**config.mk**
```make
export PLATFORM = ihp-sg13g2
export DESIGN_NAME = program3
export DESIGN_NICKNAME = d
export VERILOG_FILES = /design/src/rtl/program3_pkg.sv /design/src/rtl/program3_mem.sv /design/src/rtl/program3.sv
export SDC_FILE = /design/constraint.sdc
export NUM_CORES = 1
export LEC_CHECK = 0
export BUFFER_PORTS_ARGS = -buffer_cell sg13g2_buf_2
export CAP_MARGIN = 5
export CORE_MARGIN = 24
export CORE_UTILIZATION = 40
export CTS_CLUSTER_SIZE = 8
export DETAILED_ROUTE_END_ITERATION = 8
export GPL_ROUTABILITY_DRIVEN = 0
export PLACE_DENSITY = 0.62
export SYNTH_ARGS = -nofsm -noshare
export SYNTH_HDL_FRONTEND = slang
export SYNTH_SLANG_ARGS = --single-unit
```
**constraint.sdc**
```tcl
create_clock -name c -period 1.6 [get_ports c]
set_input_delay 0.32 -clock c [delete_from_list [all_inputs] [get_ports c]]
set_output_delay 0.32 -clock c [all_outputs]
set_load 0.05 [all_outputs]
```
**src/rtl/program3_pkg.sv**
```systemverilog
// Shared defaults and word type for the program3 register-file slice.
package program3_pkg;

    localparam int DEF_DATA_W = 32;
    localparam int DEF_ADDR_W = 4;
    localparam int DEF_DEPTH  = 2 ** DEF_ADDR_W;

    typedef logic [DEF_DATA_W-1:0] word_t;

endpackage : program3_pkg

```
**src/rtl/program3_mem.sv**
```systemverilog
// Word storage array: synchronous write and clear, asynchronous read.
// One shared address serves both the write and the read port.
module program3_mem
    import program3_pkg::*;
#(
    parameter int DATA_W = DEF_DATA_W,
    parameter int ADDR_W = DEF_ADDR_W,
    parameter int DEPTH  = DEF_DEPTH
) (
    input  logic              clk,
    input  logic              clr,
    input  logic              we,
    input  logic [ADDR_W-1:0] addr,
    input  logic [DATA_W-1:0] wdata,
    output logic [DATA_W-1:0] rdata
);

    logic [DATA_W-1:0] mem [DEPTH];

    // Clear wins over write; otherwise store wdata at the addressed word.
    always_ff @(posedge clk) begin
        if (clr) begin
            for (int i = 0; i < DEPTH; i++) begin
                mem[i] <= '0;
            end
        end else if (we) begin
            mem[addr] <= wdata;
        end
    end

    // Read is combinational so the stored word is visible in the same cycle.
    assign rdata = mem[addr];

endmodule : program3_mem

```
**src/rtl/program3.sv**
```systemverilog
// Top of the program3 slice: reset/write priority and load gating around
// the storage array. The read path shows the stored word only, never d_in.
module program3
    import program3_pkg::*;
#(
    parameter int DATA_W = DEF_DATA_W,
    parameter int ADDR_W = DEF_ADDR_W,
    parameter int DEPTH  = 2 ** ADDR_W
) (
    input  logic              c,
    input  logic              rst,
    input  logic              str,
    input  logic              ld,
    input  logic [DATA_W-1:0] d_in,
    input  logic [ADDR_W-1:0] a,
    output logic [DATA_W-1:0] d
);

    logic              wr_en;
    logic [DATA_W-1:0] rd_word;

    // A write coinciding with reset is discarded.
    always_comb begin
        wr_en = str & ~rst;
    end

    program3_mem #(
        .DATA_W (DATA_W),
        .ADDR_W (ADDR_W),
        .DEPTH  (DEPTH)
    ) u_mem (
        .clk   (c),
        .clr   (rst),
        .we    (wr_en),
        .addr  (a),
        .wdata (d_in),
        .rdata (rd_word)
    );

    // Drive zeros rather than the array contents when no load is requested.
    always_comb begin
        d = ld ? rd_word : '0;
    end

endmodule : program3

```
# Word level (Yosys, flattened, before mapping)
# Memories as Yosys holds them, arrays and structs flattened.
# Index checks and enable logic that the tools add are counted.
# classes
n_mux	9
bitwise	2
reduce_logical	1
# ops
cell	count
$mux W32	2
$reduce_or A32 Y1	1
$mux W1	6
$mux W4	1
$and A1 B1 Y1	1
$not A1 Y1	1
# totals
ff_bits	0
ram_bits	512
in_bits	40
out_inout_bits	32
elab_cells	13
n_memories	1
# memory_table
memory	words	width	rd	rd_clocked_by_memory_dff	write_ports	line	rtl
u_mem.mem	16	32	1	0	16	program3_mem.sv:18	logic [DATA_W-1:0] mem [DEPTH];

# Depth between registers and ports, before layout
# Gate-level depths: netlist of the first run.
# depth
word_depth	7
depth_mapped	8

# By module
# From an unflattened synthesis of the first run, not the netlist that was laid out.
# hier_totals
cells_unflattened	2060
area_unflattened_um2	48917.4
# by_module_without_submodules
module	n_inst	cells_each	area_each_um2	seq_area_each_um2
program3_mem	1	2024	48547.3	25082.3
program3	1	36	370.1	0.0

# Worst setup path before layout of the first run
# No wires, ideal clock.
# synth_path
path_type	input -> output
from	input a[1]
to	output d[13]
arrival_time_ps	1236
setup_slack_ps	44
path_stages	7
path_buffers	4
cell_sequence	buf_8 buf_8 buf_8 buf_8 mux4_1 a22oi_1 o21ai_1
# synth_between
elab_chain_len	2
# synth_lines
item	line	rtl
start: declaration	program3.sv:15	input logic [ADDR_W-1:0] a,
$mem_v2 Z16 W32	n/a	
$mux W32	program3.sv:42	d = ld ? rd_word : '0;
end: declaration	program3.sv:16	output logic [DATA_W-1:0] d
# Every way passes these cells.

# Worst setup path after layout of the first run
# layout_path
from	input a[0]
to	output d[24]
# The elaborated chain is that of the path after synthesis.

==> impl_metrics.env, run 1 <==
export IMPL_cts_buffers=81
export IMPL_fin_skew_ns=0
export IMPL_drtAntennaViolNets=0
export IMPL_startpoint_type="input pin"
export IMPL_fin_util=0.5054
export IMPL_num_fill_cells=7032
export IMPL_cp_common_cell="buf_16"
export IMPL_final_min_clock_period_ns=1.694
export IMPL_cp_max_fo=8
export IMPL_tightestPinTransition_ns=0.2577
export IMPL_cpPeakStageDelay_ns=0.22
export IMPL_cp_required_ns=1.28
export IMPL_n_tap_cell=0
export IMPL_vias=21150
export IMPL_rsz0062_at_grt="true"
export IMPL_synth_ff_type="dfrbpq_1"
export IMPL_die_w_um=404.2
export IMPL_grt_max_degree=17
export IMPL_antenna_found_initial=2
export IMPL_cpLargestDelayFamily="buffers and inverters"
export IMPL_clock_latency_ns=0.33
export IMPL_root_buffer="buf_16"
export IMPL_r2r_slack_ns=1.06
export IMPL_via_per_inst=5.495
export IMPL_cp_num_buf_inv=6
export IMPL_nNetsFinal=3890
export IMPL_cts_sinks=512
export IMPL_p_per_area_nw_per_um2=488.1
export IMPL_ys_warn_count=1
export IMPL_period_share=1.059
export IMPL_fanout_violations=1
export IMPL_final_seq_area_um2=25100
export IMPL_peakVddDrop_mv=15.00
export IMPL_multi_input_area_um2=20900
export IMPL_start_util=0.4053
export IMPL_p_leak_nw=4323
export IMPL_drv_cap=0
export IMPL_port_buffers=71
export IMPL_crit_type="input pin to primary output"
export IMPL_io_pins=72
export IMPL_syn2layout_area_growth_pct=24.71
export IMPL_ctsHoldBuffers=0
export IMPL_finalPower_mw=30.89
export IMPL_worstSetupEndpointType="primary output"
export IMPL_arrival_ns=1.37
export IMPL_dr_first_iter_drc_count=988
export IMPL_synth_avg_cell_area_um2=17.28
export IMPL_layout_drive_gt1_share=0.1866
export IMPL_die_h_um=404.2
export IMPL_grt_overflow=0
export IMPL_violations="fanout limit, setup timing"
export IMPL_placeableCoreArea_um2=125200
export IMPL_largest_reg_flops=512
export IMPL_hold_worst_slack_ns=0.1591
export IMPL_outcome="finished, violations left"
export IMPL_grt_usage=0.08069
export IMPL_drc=0
export IMPL_grt_pass1_wl_mm=155.4
export IMPL_grt_pass1_vias=21960
export IMPL_syn_inst=2937
export IMPL_rows=93
export IMPL_routed_wl_mm=102.1
export IMPL_fp_dieArea_um2=163400
export IMPL_yosysSeqAreaShare=0.4943
export IMPL_netlist_area_um2=50750
export IMPL_synth_cell_types=25
export IMPL_cts_tree="done"
export IMPL_reg_top3="u_mem.mem (512)"
export IMPL_final_max_slew_viol_count=0
export IMPL_h_tree_depth=4
export IMPL_hold_viol_final=0
export IMPL_slew_limit_headroom=0.8972
export IMPL_min_path_type="input pin to flip-flop"
export IMPL_wl_per_cell_um=26.52
export IMPL_path_cells="buf_16, buf_16, buf_2, buf_8, buf_1, nand2b_1, nand3_1, nand4_1, o21ai_1, buf_4"
export IMPL_setup_violations=25
export IMPL_synth_seq_cells=512
export IMPL_top_register="u_mem.mem"
export IMPL_cpMaxStageDelayCell="o21ai_1"
export IMPL_dr_pass1_iters=5
export IMPL_layout_setup_ws_ns=-0.09442
export IMPL_diodes=0
export IMPL_clk_pin_slew_ns=0.02
export IMPL_fmax_mhz=590.2
export IMPL_clockBufferDepth=3
export IMPL_dp_hpwl_mm=76.69
-- worst register-to-register path: cells and delay by family, from the launching register on --
family	cells	stage delay, ns
flip-flops	1	0.18
AO/OA/AOI/OAI	1	0.08
buffers and inverters	1	0.07
AND/OR/NAND/NOR	1	0.07
-- through the flow --
step / cell area, um2 / TNS [ns] / std cells / setup WS (ns)
after floorplan: 54460 / 0 / 3448 / 0.04356
after global routing: 63280 / -4.097 / 3848 / -0.1924
after detailed placement: 57750 / -31.38 / 3738 / -0.2829
final: 63280 / -0.9878 / 3848 / -0.09442
after global placement: 57740 / -26.43 / 3736 / -0.2371
after CTS: 62550 / -2.016 / 3829 / -0.1139
-- kinds of logic after synthesis --
logic type,Yosys count,synth area share
AND/OR/NAND/NOR,1469,0.2590
AO/OA/AOI/OAI,576,0.1041
flip-flops,512,0.4943
buffers and inverters,315,0.09443
multiplexers,64,0.04805
other,1,0.0001430
-- power by group --
group | switching [mW] | internal, mW
registers | 0.0533 | 17.6
clock network | 3.89 | 7.35
logic | 0.973 | 1.06
-- path summary, 6_finish.rpt --
check | end | cells past startpoint | start
setup reg to reg | u_mem.mem[4][1] | 3 | u_mem.mem[4][1]
hold / removal | u_mem.mem[9][5] | 3 | d_in[5]
hold reg to reg | u_mem.mem[2][12] | 2 | u_mem.mem[2][12]
setup / recovery | d[24] | 10 | a[0]
-- cell usage in the layout (no fill, tap or decap), types with 64 or more instances in the layout --
master	synthesis	layout
buf_1	119	243
buf_16	12	134
buf_2	56	112
buf_4	12	65
buf_8	114	159
dfrbpq_1	512	502
mux4_1	64	64
nand2_1	432	426
nand2_2	209	215
nand2b_1	643	643
nand3_1	128	128
o21ai_1	544	544
tiehi	1	512
-- routing by layer --
layer,wire [um],global-route usage,part of all wire,vias to the layer above
Metal4,1590,0.0007648,0.016,4
Metal1,-,-,-,11530
Metal2,53270,0.1882,0.52,9368
Metal3,47180,0.1383,0.46,240
Metal5,29,0,0.00028,-
-- repair_timing --
item                                    CTS  global route
resized for setup                       117            71
setup buffers                            12            23
pin swaps                                53            69
endpoints found under the setup margin   32            32
-- area by class of cell --
type	instances	area share
Clock buffer	81	0.05806
Inverter	2	0.0002007
Multi-Input combinational cell	2109	0.3303
Sequential cell	512	0.3966
Tie cell	512	0.05872
Timing Repair Buffer	632	0.1561
-- cells in the mapped netlist, types with 3 or more instances --
master    number  area (um2)
nor2_1         3       21.77
nor3_2         8       130.6
o21ai_1      544        4935
nand2_1      432        3135
dfrbpq_1     512       25080
buf_1        119       863.7
nor4_2         8       174.2
nand2_2      209        2275
nand3_1      128        1161
nand2b_1     643        5833
nand4_1       32       348.4
buf_4         12       174.2
a22oi_1       32       347.2
mux4_1        64        2439
buf_16        12       544.3
buf_2         56       508.0
buf_8        114        2689
Note: power is estimated with default switching activity, not from simulation.
==> run 2: changes to the inputs <==
--- a/config.mk
+++ b/config.mk
@@ -12,7 +12,7 @@
 export CTS_CLUSTER_SIZE = 8
 export DETAILED_ROUTE_END_ITERATION = 8
 export GPL_ROUTABILITY_DRIVEN = 0
-export PLACE_DENSITY = 0.62
+export PLACE_DENSITY = 0.64
 export SYNTH_ARGS = -nofsm -noshare
 export SYNTH_HDL_FRONTEND = slang
 export SYNTH_SLANG_ARGS = --single-unit
==> constraint.sdc (replaced) <==
create_clock -name c -period 1.45 [get_ports c]
set_input_delay 0.29 -clock c [delete_from_list [all_inputs] [get_ports c]]
set_output_delay 0.29 -clock c [all_outputs]
set_load 0.05 [all_outputs]
==> run 2 against run 1 <==
- clock power grew 11%
- largest cell class unchanged
- core utilization grew 0.95 points
- the run still ends with fanout limit, setup timing unresolved
- first-iteration DRC count grew 13%
- die area is the same
- critical path depth is the same
- register-to-register slack lost 0.16 ns
- non-clock buffer count grew 23
- sequential power grew 10%
- clock skew is the same
- final cell count grew 0.60%
- largest power group unchanged
- via count grew 0.51%
==> impl_metrics.env, run 2 (synthesized netlist as in run 1, its figures left out) <==
export IMPL_rows=93
export IMPL_hold_path_cell_count=3
export IMPL_min_path_type="input pin to flip-flop"
export IMPL_die_w_um=404.2
export IMPL_cp_common_cell="buf_16"
export IMPL_n_tap_cell=0
export IMPL_nNetsFinal=3913
export IMPL_start_util=0.4053
export IMPL_dp_slack_ns=-0.5096
export IMPL_cp_required_ns=1.16
export IMPL_crit_type="input pin to primary output"
export IMPL_cts_tree="done"
export IMPL_fanout_violations=1
export IMPL_cp_num_cells=10
export IMPL_cpLargestDelayFamily="buffers and inverters"
export IMPL_dr_first_iter_drc_count=1119
export IMPL_reg2reg_from="u_mem.mem[6][13]"
export IMPL_top_register="u_mem.mem"
export IMPL_wl_metal2_mm=55.51
export IMPL_most_common_layout_cells="nand2b_1 (643), o21ai_1 (544), tiehi (512)"
export IMPL_finalPower_mw=34.24
export IMPL_clock_latency_ns=0.33
export IMPL_startpoint_type="input pin"
export IMPL_cp_max_fo=6
export IMPL_diodes=0
export IMPL_setup_violations=32
export IMPL_final_max_slew_viol_count=0
export IMPL_root_buffer="buf_16"
export IMPL_cts_sinks=512
export IMPL_h_tree_depth=4
export IMPL_final_min_clock_period_ns=1.633
export IMPL_metal4_length_mm=1.809
export IMPL_hold_viol_final=0
export IMPL_rr_worst_depth=3
export IMPL_slew_limit_headroom=0.8833
export IMPL_wl_per_cell_um=26.64
export IMPL_grt_pass1_wl_mm=155.7
export IMPL_grt_pass1_vias=21730
export IMPL_peakVddDrop_mv=22.53
export IMPL_io_pins=72
export IMPL_clk_pin_slew_ns=0.02
export IMPL_grt_overflow=0
export IMPL_grt_usage=0.08076
export IMPL_final_common_cell="nand2b_1"
export IMPL_drtAntennaViolNets=0
export IMPL_grt_max_degree=17
export IMPL_setup_worst_path_start="a[0]"
export IMPL_violations="fanout limit, setup timing"
export IMPL_dpl_cell_area_um2=58500
export IMPL_path_cells="buf_16, buf_16, buf_16, buf_1, nand2b_1, nand3_1, nand4_1, o21ai_1, buf_4, buf_16"
export IMPL_largest_reg_flops=512
export IMPL_hold_worst_slack_ns=0.1348
export IMPL_cpMaxStageDelayCell="o21ai_1"
export IMPL_worstSetupEndpointType="primary output"
export IMPL_reg_top3="u_mem.mem (512)"
export IMPL_syn2layout_area_growth_pct=27.05
export IMPL_fp_dieArea_um2=163400
export IMPL_drv_cap=0
export IMPL_cts_buffers=81
export IMPL_die_h_um=404.2
export IMPL_clockBufferDepth=3
export IMPL_num_fill_cells=6890
export IMPL_cpPeakStageDelay_ns=0.23
export IMPL_dr_pass1_iters=5
export IMPL_outcome="finished, violations left"
export IMPL_routed_wl_mm=103.1
export IMPL_fmax_mhz=612.3
export IMPL_drc=0
export IMPL_arrival_ns=1.34
export IMPL_port_buffers=71
export IMPL_via_per_inst=5.491
export IMPL_worstHoldStart="d_in[10]"
export IMPL_fin_skew_ns=0
export IMPL_r2r_slack_ns=0.90
export IMPL_antenna_found_initial=1
export IMPL_placeableCoreArea_um2=125200
export IMPL_p_leak_nw=4300
export IMPL_dp_hpwl_mm=77.36
export IMPL_cp_num_buf_inv=6
export IMPL_period_share=1.126
export IMPL_rsz0062_at_grt="true"
export IMPL_vias=21250
export IMPL_dr_wl_metal3_mm=45.78
export IMPL_ctsHoldBuffers=0
export IMPL_layout_drive_gt1_share=0.1917
export IMPL_fin_area_um2=64480
export IMPL_layout_setup_ws_ns=-0.1831
export IMPL_tightestPinTransition_ns=0.2925
export IMPL_p_per_area_nw_per_um2=531.0
[run 2: changes by cell type in the layout (fill, tap and decap cells not counted), sizes merged]
| cell | previous run | this run |
|---|---|---|
| buf | 713 | 736 |
[run 2: path summary, 6_finish.rpt]
| check | end |
|---|---|
| max | d[11] |
| min | u_mem.mem[4][10] |
| max reg2reg | u_mem.mem[6][13] |
| min reg2reg | u_mem.mem[15][31] |
[run 2: power breakdown]
group / switching, mW / internal (mW)
registers: 0.0600 / 19.4
clock network: 4.35 / 8.12
logic: 1.10 / 1.24
total: 5.50 / 28.7
[run 2: area by class of cell]
| cell class | count | area (um2) | share of cell area |
|---|---|---|---|
| repair buffers | 655 | 11070 | 0.1717 |
| tie cells | 512 | 3716 | 0.05763 |
| inverters | 2 | 12.70 | 0.0001970 |
| flip-flops and latches | 512 | 25110 | 0.3895 |
| clock buffers | 81 | 3674 | 0.05698 |
| multi-input cells | 2109 | 20890 | 0.3240 |
[run 2: per-stage QoR]
| stage | util | setup TNS (ns) | cells |
|---|---|---|---|
| final | 0.5150 | -3.201 | 3871 |
| after global routing | 0.5150 | -6.603 | 3871 |
| after CTS | 0.5102 | -4.448 | 3857 |
| after detailed placement | 0.4672 | -105.30 | 3757 |
| after global placement | 0.4671 | -100.47 | 3755 |
| after floorplan | - | -0.1766 | 3448 |
[run 2: worst reg2reg max path, stage delays in order, from the launching register on]
cell      delay, ns
dfrbpq_2       0.19
buf_1          0.07
nand2b_1       0.05
o21ai_1        0.10
[run 2: per-layer routing]
metal / vias to the layer above / share of wire / track usage
Metal5: - / 0.00023 / 0
Metal4: 6 / 0.018 / 0.0005099
Metal3: 341 / 0.44 / 0.1337
Metal2: 9347 / 0.54 / 0.1945
Metal1: 11560 / - / -
[run 2: repair_timing]
item	in CTS	in global routing
cloned	0	0
pin swaps	87	70
endpoints found under the setup margin	32	32
gates resized for setup	159	54
setup buffers	25	16
==> run 3: changes to the inputs <==
--- a/config.mk
+++ b/config.mk
@@ -7,12 +7,13 @@
 export LEC_CHECK = 0
 export BUFFER_PORTS_ARGS = -buffer_cell sg13g2_buf_2
 export CAP_MARGIN = 5
-export CORE_MARGIN = 24
+export CORE_MARGIN = 18
 export CORE_UTILIZATION = 40
 export CTS_CLUSTER_SIZE = 8
 export DETAILED_ROUTE_END_ITERATION = 8
 export GPL_ROUTABILITY_DRIVEN = 0
 export PLACE_DENSITY = 0.64
+export SLEW_MARGIN = 20
 export SYNTH_ARGS = -nofsm -noshare
 export SYNTH_HDL_FRONTEND = slang
 export SYNTH_SLANG_ARGS = --single-unit
==> run 3 against run 2 <==
- the flow still finishes with violations (fanout limit, setup timing)
- combinational power fell by 5%
- critical path depth stayed put
- worst hold slack got worse by 0.0029 ns
- clock power barely moved
- first-iteration DRC count is 4.6% lower
- final cell count hardly changed
- maximum frequency down 5.4%
==> impl_metrics.env, run 3 (synthesized netlist as in run 1, its figures left out) <==
export IMPL_outcome="finished, violations left"
export IMPL_violations="fanout limit, setup timing"
export IMPL_p_leak_nw=4330
export IMPL_crit_type="input pin to primary output"
export IMPL_antenna_found_initial=2
export IMPL_final_seq_area_um2=25090
export IMPL_die_w_um=392.2
export IMPL_io_pins=72
export IMPL_cp_common_cell="buf_16"
export IMPL_fin_skew_ns=0
export IMPL_drtAntennaViolNets=0
export IMPL_fin_util=0.5026
export IMPL_final_common_cell="nand2b_1"
export IMPL_grt_overflow=0
export IMPL_cpLargestDelayFamily="buffers and inverters"
export IMPL_period_share=1.191
export IMPL_start_util=0.4059
export IMPL_h_tree_depth=4
export IMPL_clock_latency_ns=0.32
export IMPL_arrival_ns=1.44
export IMPL_grt_pass1_vias=22090
export IMPL_drv_cap=0
export IMPL_die_h_um=392.2
export IMPL_cts_sinks=512
export IMPL_drc=0
export IMPL_vias=21460
export IMPL_cpPeakStageDelay_ns=0.31
export IMPL_cts_tree="done"
export IMPL_most_common_layout_cells="nand2b_1 (643), o21ai_1 (544), tiehi (512)"
export IMPL_p_clk_frac=0.365
export IMPL_wl_per_cell_um=26.82
export IMPL_wl_metal2_mm=53.27
export IMPL_dr_pass1_iters=5
export IMPL_final_max_slew_viol_count=0
export IMPL_clockBufferDepth=3
export IMPL_multi_input_area_um2=20890
export IMPL_dpl_cell_area_um2=57570
export IMPL_grt_max_degree=17
export IMPL_hold_worst_slack_ns=0.1320
export IMPL_hold_viol_final=0
export IMPL_fin_area_um2=62840
export IMPL_syn2layout_area_growth_pct=23.83
export IMPL_peakVddDrop_mv=25.04
export IMPL_layout_drive_gt1_share=0.1810
export IMPL_dp_hpwl_mm=78.20
export IMPL_diodes=0
export IMPL_port_buffers=71
export IMPL_via_per_inst=5.547
export IMPL_n_tap_cell=0
export IMPL_p_per_area_nw_per_um2=542.6
export IMPL_switchingPower_mw=5.476
export IMPL_num_fill_cells=6997
export IMPL_metal4_length_mm=2.092
export IMPL_grt_pass1_wl_mm=157.7
export IMPL_dr_first_iter_drc_count=1068
export IMPL_post_place_cells=3762
export IMPL_path_cells="buf_16, buf_16, buf_16, buf_16, nand2b_1, nand3_1, nand4_1, o21ai_1, buf_2, buf_8"
export IMPL_fanout_violations=1
export IMPL_routed_wl_mm=103.7
export IMPL_layout_setup_ws_ns=-0.2762
export IMPL_cp_required_ns=1.16
export IMPL_startpoint_type="input pin"
export IMPL_p_int_mw=28.62
export IMPL_reg_top3="u_mem.mem (512)"
export IMPL_p_sw_frac=0.1606
export IMPL_fp_dieArea_um2=153800
export IMPL_final_min_clock_period_ns=1.726
export IMPL_tightestPinTransition_ns=0.3107
export IMPL_root_buffer="buf_16"
export IMPL_dr_wl_metal3_mm=48.29
export IMPL_rows=93
export IMPL_min_path_type="input pin to flip-flop"
export IMPL_largest_reg_flops=512
export IMPL_grt_usage=0.08746
export IMPL_placeableCoreArea_um2=125000
export IMPL_cp_max_fo=5
export IMPL_fmax_mhz=579.3
export IMPL_slew_limit_headroom=0.8761
export IMPL_worstSetupEndpointType="primary output"
export IMPL_pwr_share_comb=0.065
export IMPL_rsz0062_at_grt="true"
export IMPL_clk_pin_slew_ns=0.02
export IMPL_cts_buffers=81
export IMPL_cp_num_buf_inv=6
export IMPL_top_register="u_mem.mem"
export IMPL_stdcell_count=3868
export IMPL_nNetsFinal=3910
export IMPL_cpMaxStageDelayCell="o21ai_1"
export IMPL_setup_violations=32
export IMPL_power_frac_seq=0.570
-- run 3: changes by cell type in the layout (fill, tap and decap cells not counted), moves of 9 or more --
| cell | delta |
|---|---|
| buf_4 | +14 |
| buf_8 | +9 |
| dfrbpq_1 | +13 |
| buf_16 | -48 |
| dfrbpq_2 | -13 |
| buf_1 | +25 |
-- run 3: layout make-up --
cell class	count	area share
Clock buffer	81	0.05847
Sequential cell	512	0.3992
Multi-Input combinational cell	2109	0.3324
Timing Repair Buffer	652	0.1506
Inverter	2	0.0002021
Tie cell	512	0.05913
-- run 3: path summary, 6_finish.rpt --
check,startpoint,end,slack (ns),depth (start not counted)
worst min-delay path,d_in[10],u_mem.mem[11][10],0.13,3
worst max register to register,u_mem.mem[5][1],u_mem.mem[5][1],0.92,3
worst max-delay path,a[0],d[31],-0.28,10
worst min register to register,u_mem.mem[0][7],u_mem.mem[0][7],0.29,2
-- run 3: power groups by stage --
stage	Combinational (mW)	Clock (mW)	Sequential (mW)
2_1_floorplan	1.48	0	19.6
3_3_place_gp	1.99	0	19.6
3_5_place_dp	2.00	0	19.6
4_1_cts	2.18	12.6	19.4
5_1_grt	2.39	13.1	19.4
6_report	2.22	12.4	19.4
-- run 3: per-stage QoR --
stage	total power [mW]	setup slack [ns]	TNS (ns)
2_1_floorplan	21.04	-0.009519	-0.1766
3_3_place_gp	21.57	-0.4434	-92.75
3_5_place_dp	21.58	-0.5923	-98.74
4_1_cts	34.16	-0.3224	-6.139
5_1_grt	34.88	-0.3802	-9.162
6_report	34.10	-0.2762	-6.280
-- run 3: layer usage --
metal   global-route usage  share of wire
Metal2              0.2040           0.51
Metal3              0.1496           0.47
Metal5                   0        0.00072
Metal4            0.001120          0.020
-- run 3: worst reg2reg max path, stage delays in order, from the launching register on --
cell and delay, ns:
dfrbpq_1 0.18, buf_1 0.07, nand2b_1 0.06, o21ai_1 0.09
-- run 3: what timing repair did --
| item | in CTS | in global routing |
|---|---|---|
| hold buffers | 0 | 0 |
| setup buffers | 20 | 8 |
| pin swaps | 66 | 42 |
| setup endpoints to repair | 32 | 32 |
| resized for setup | 150 | 19 |
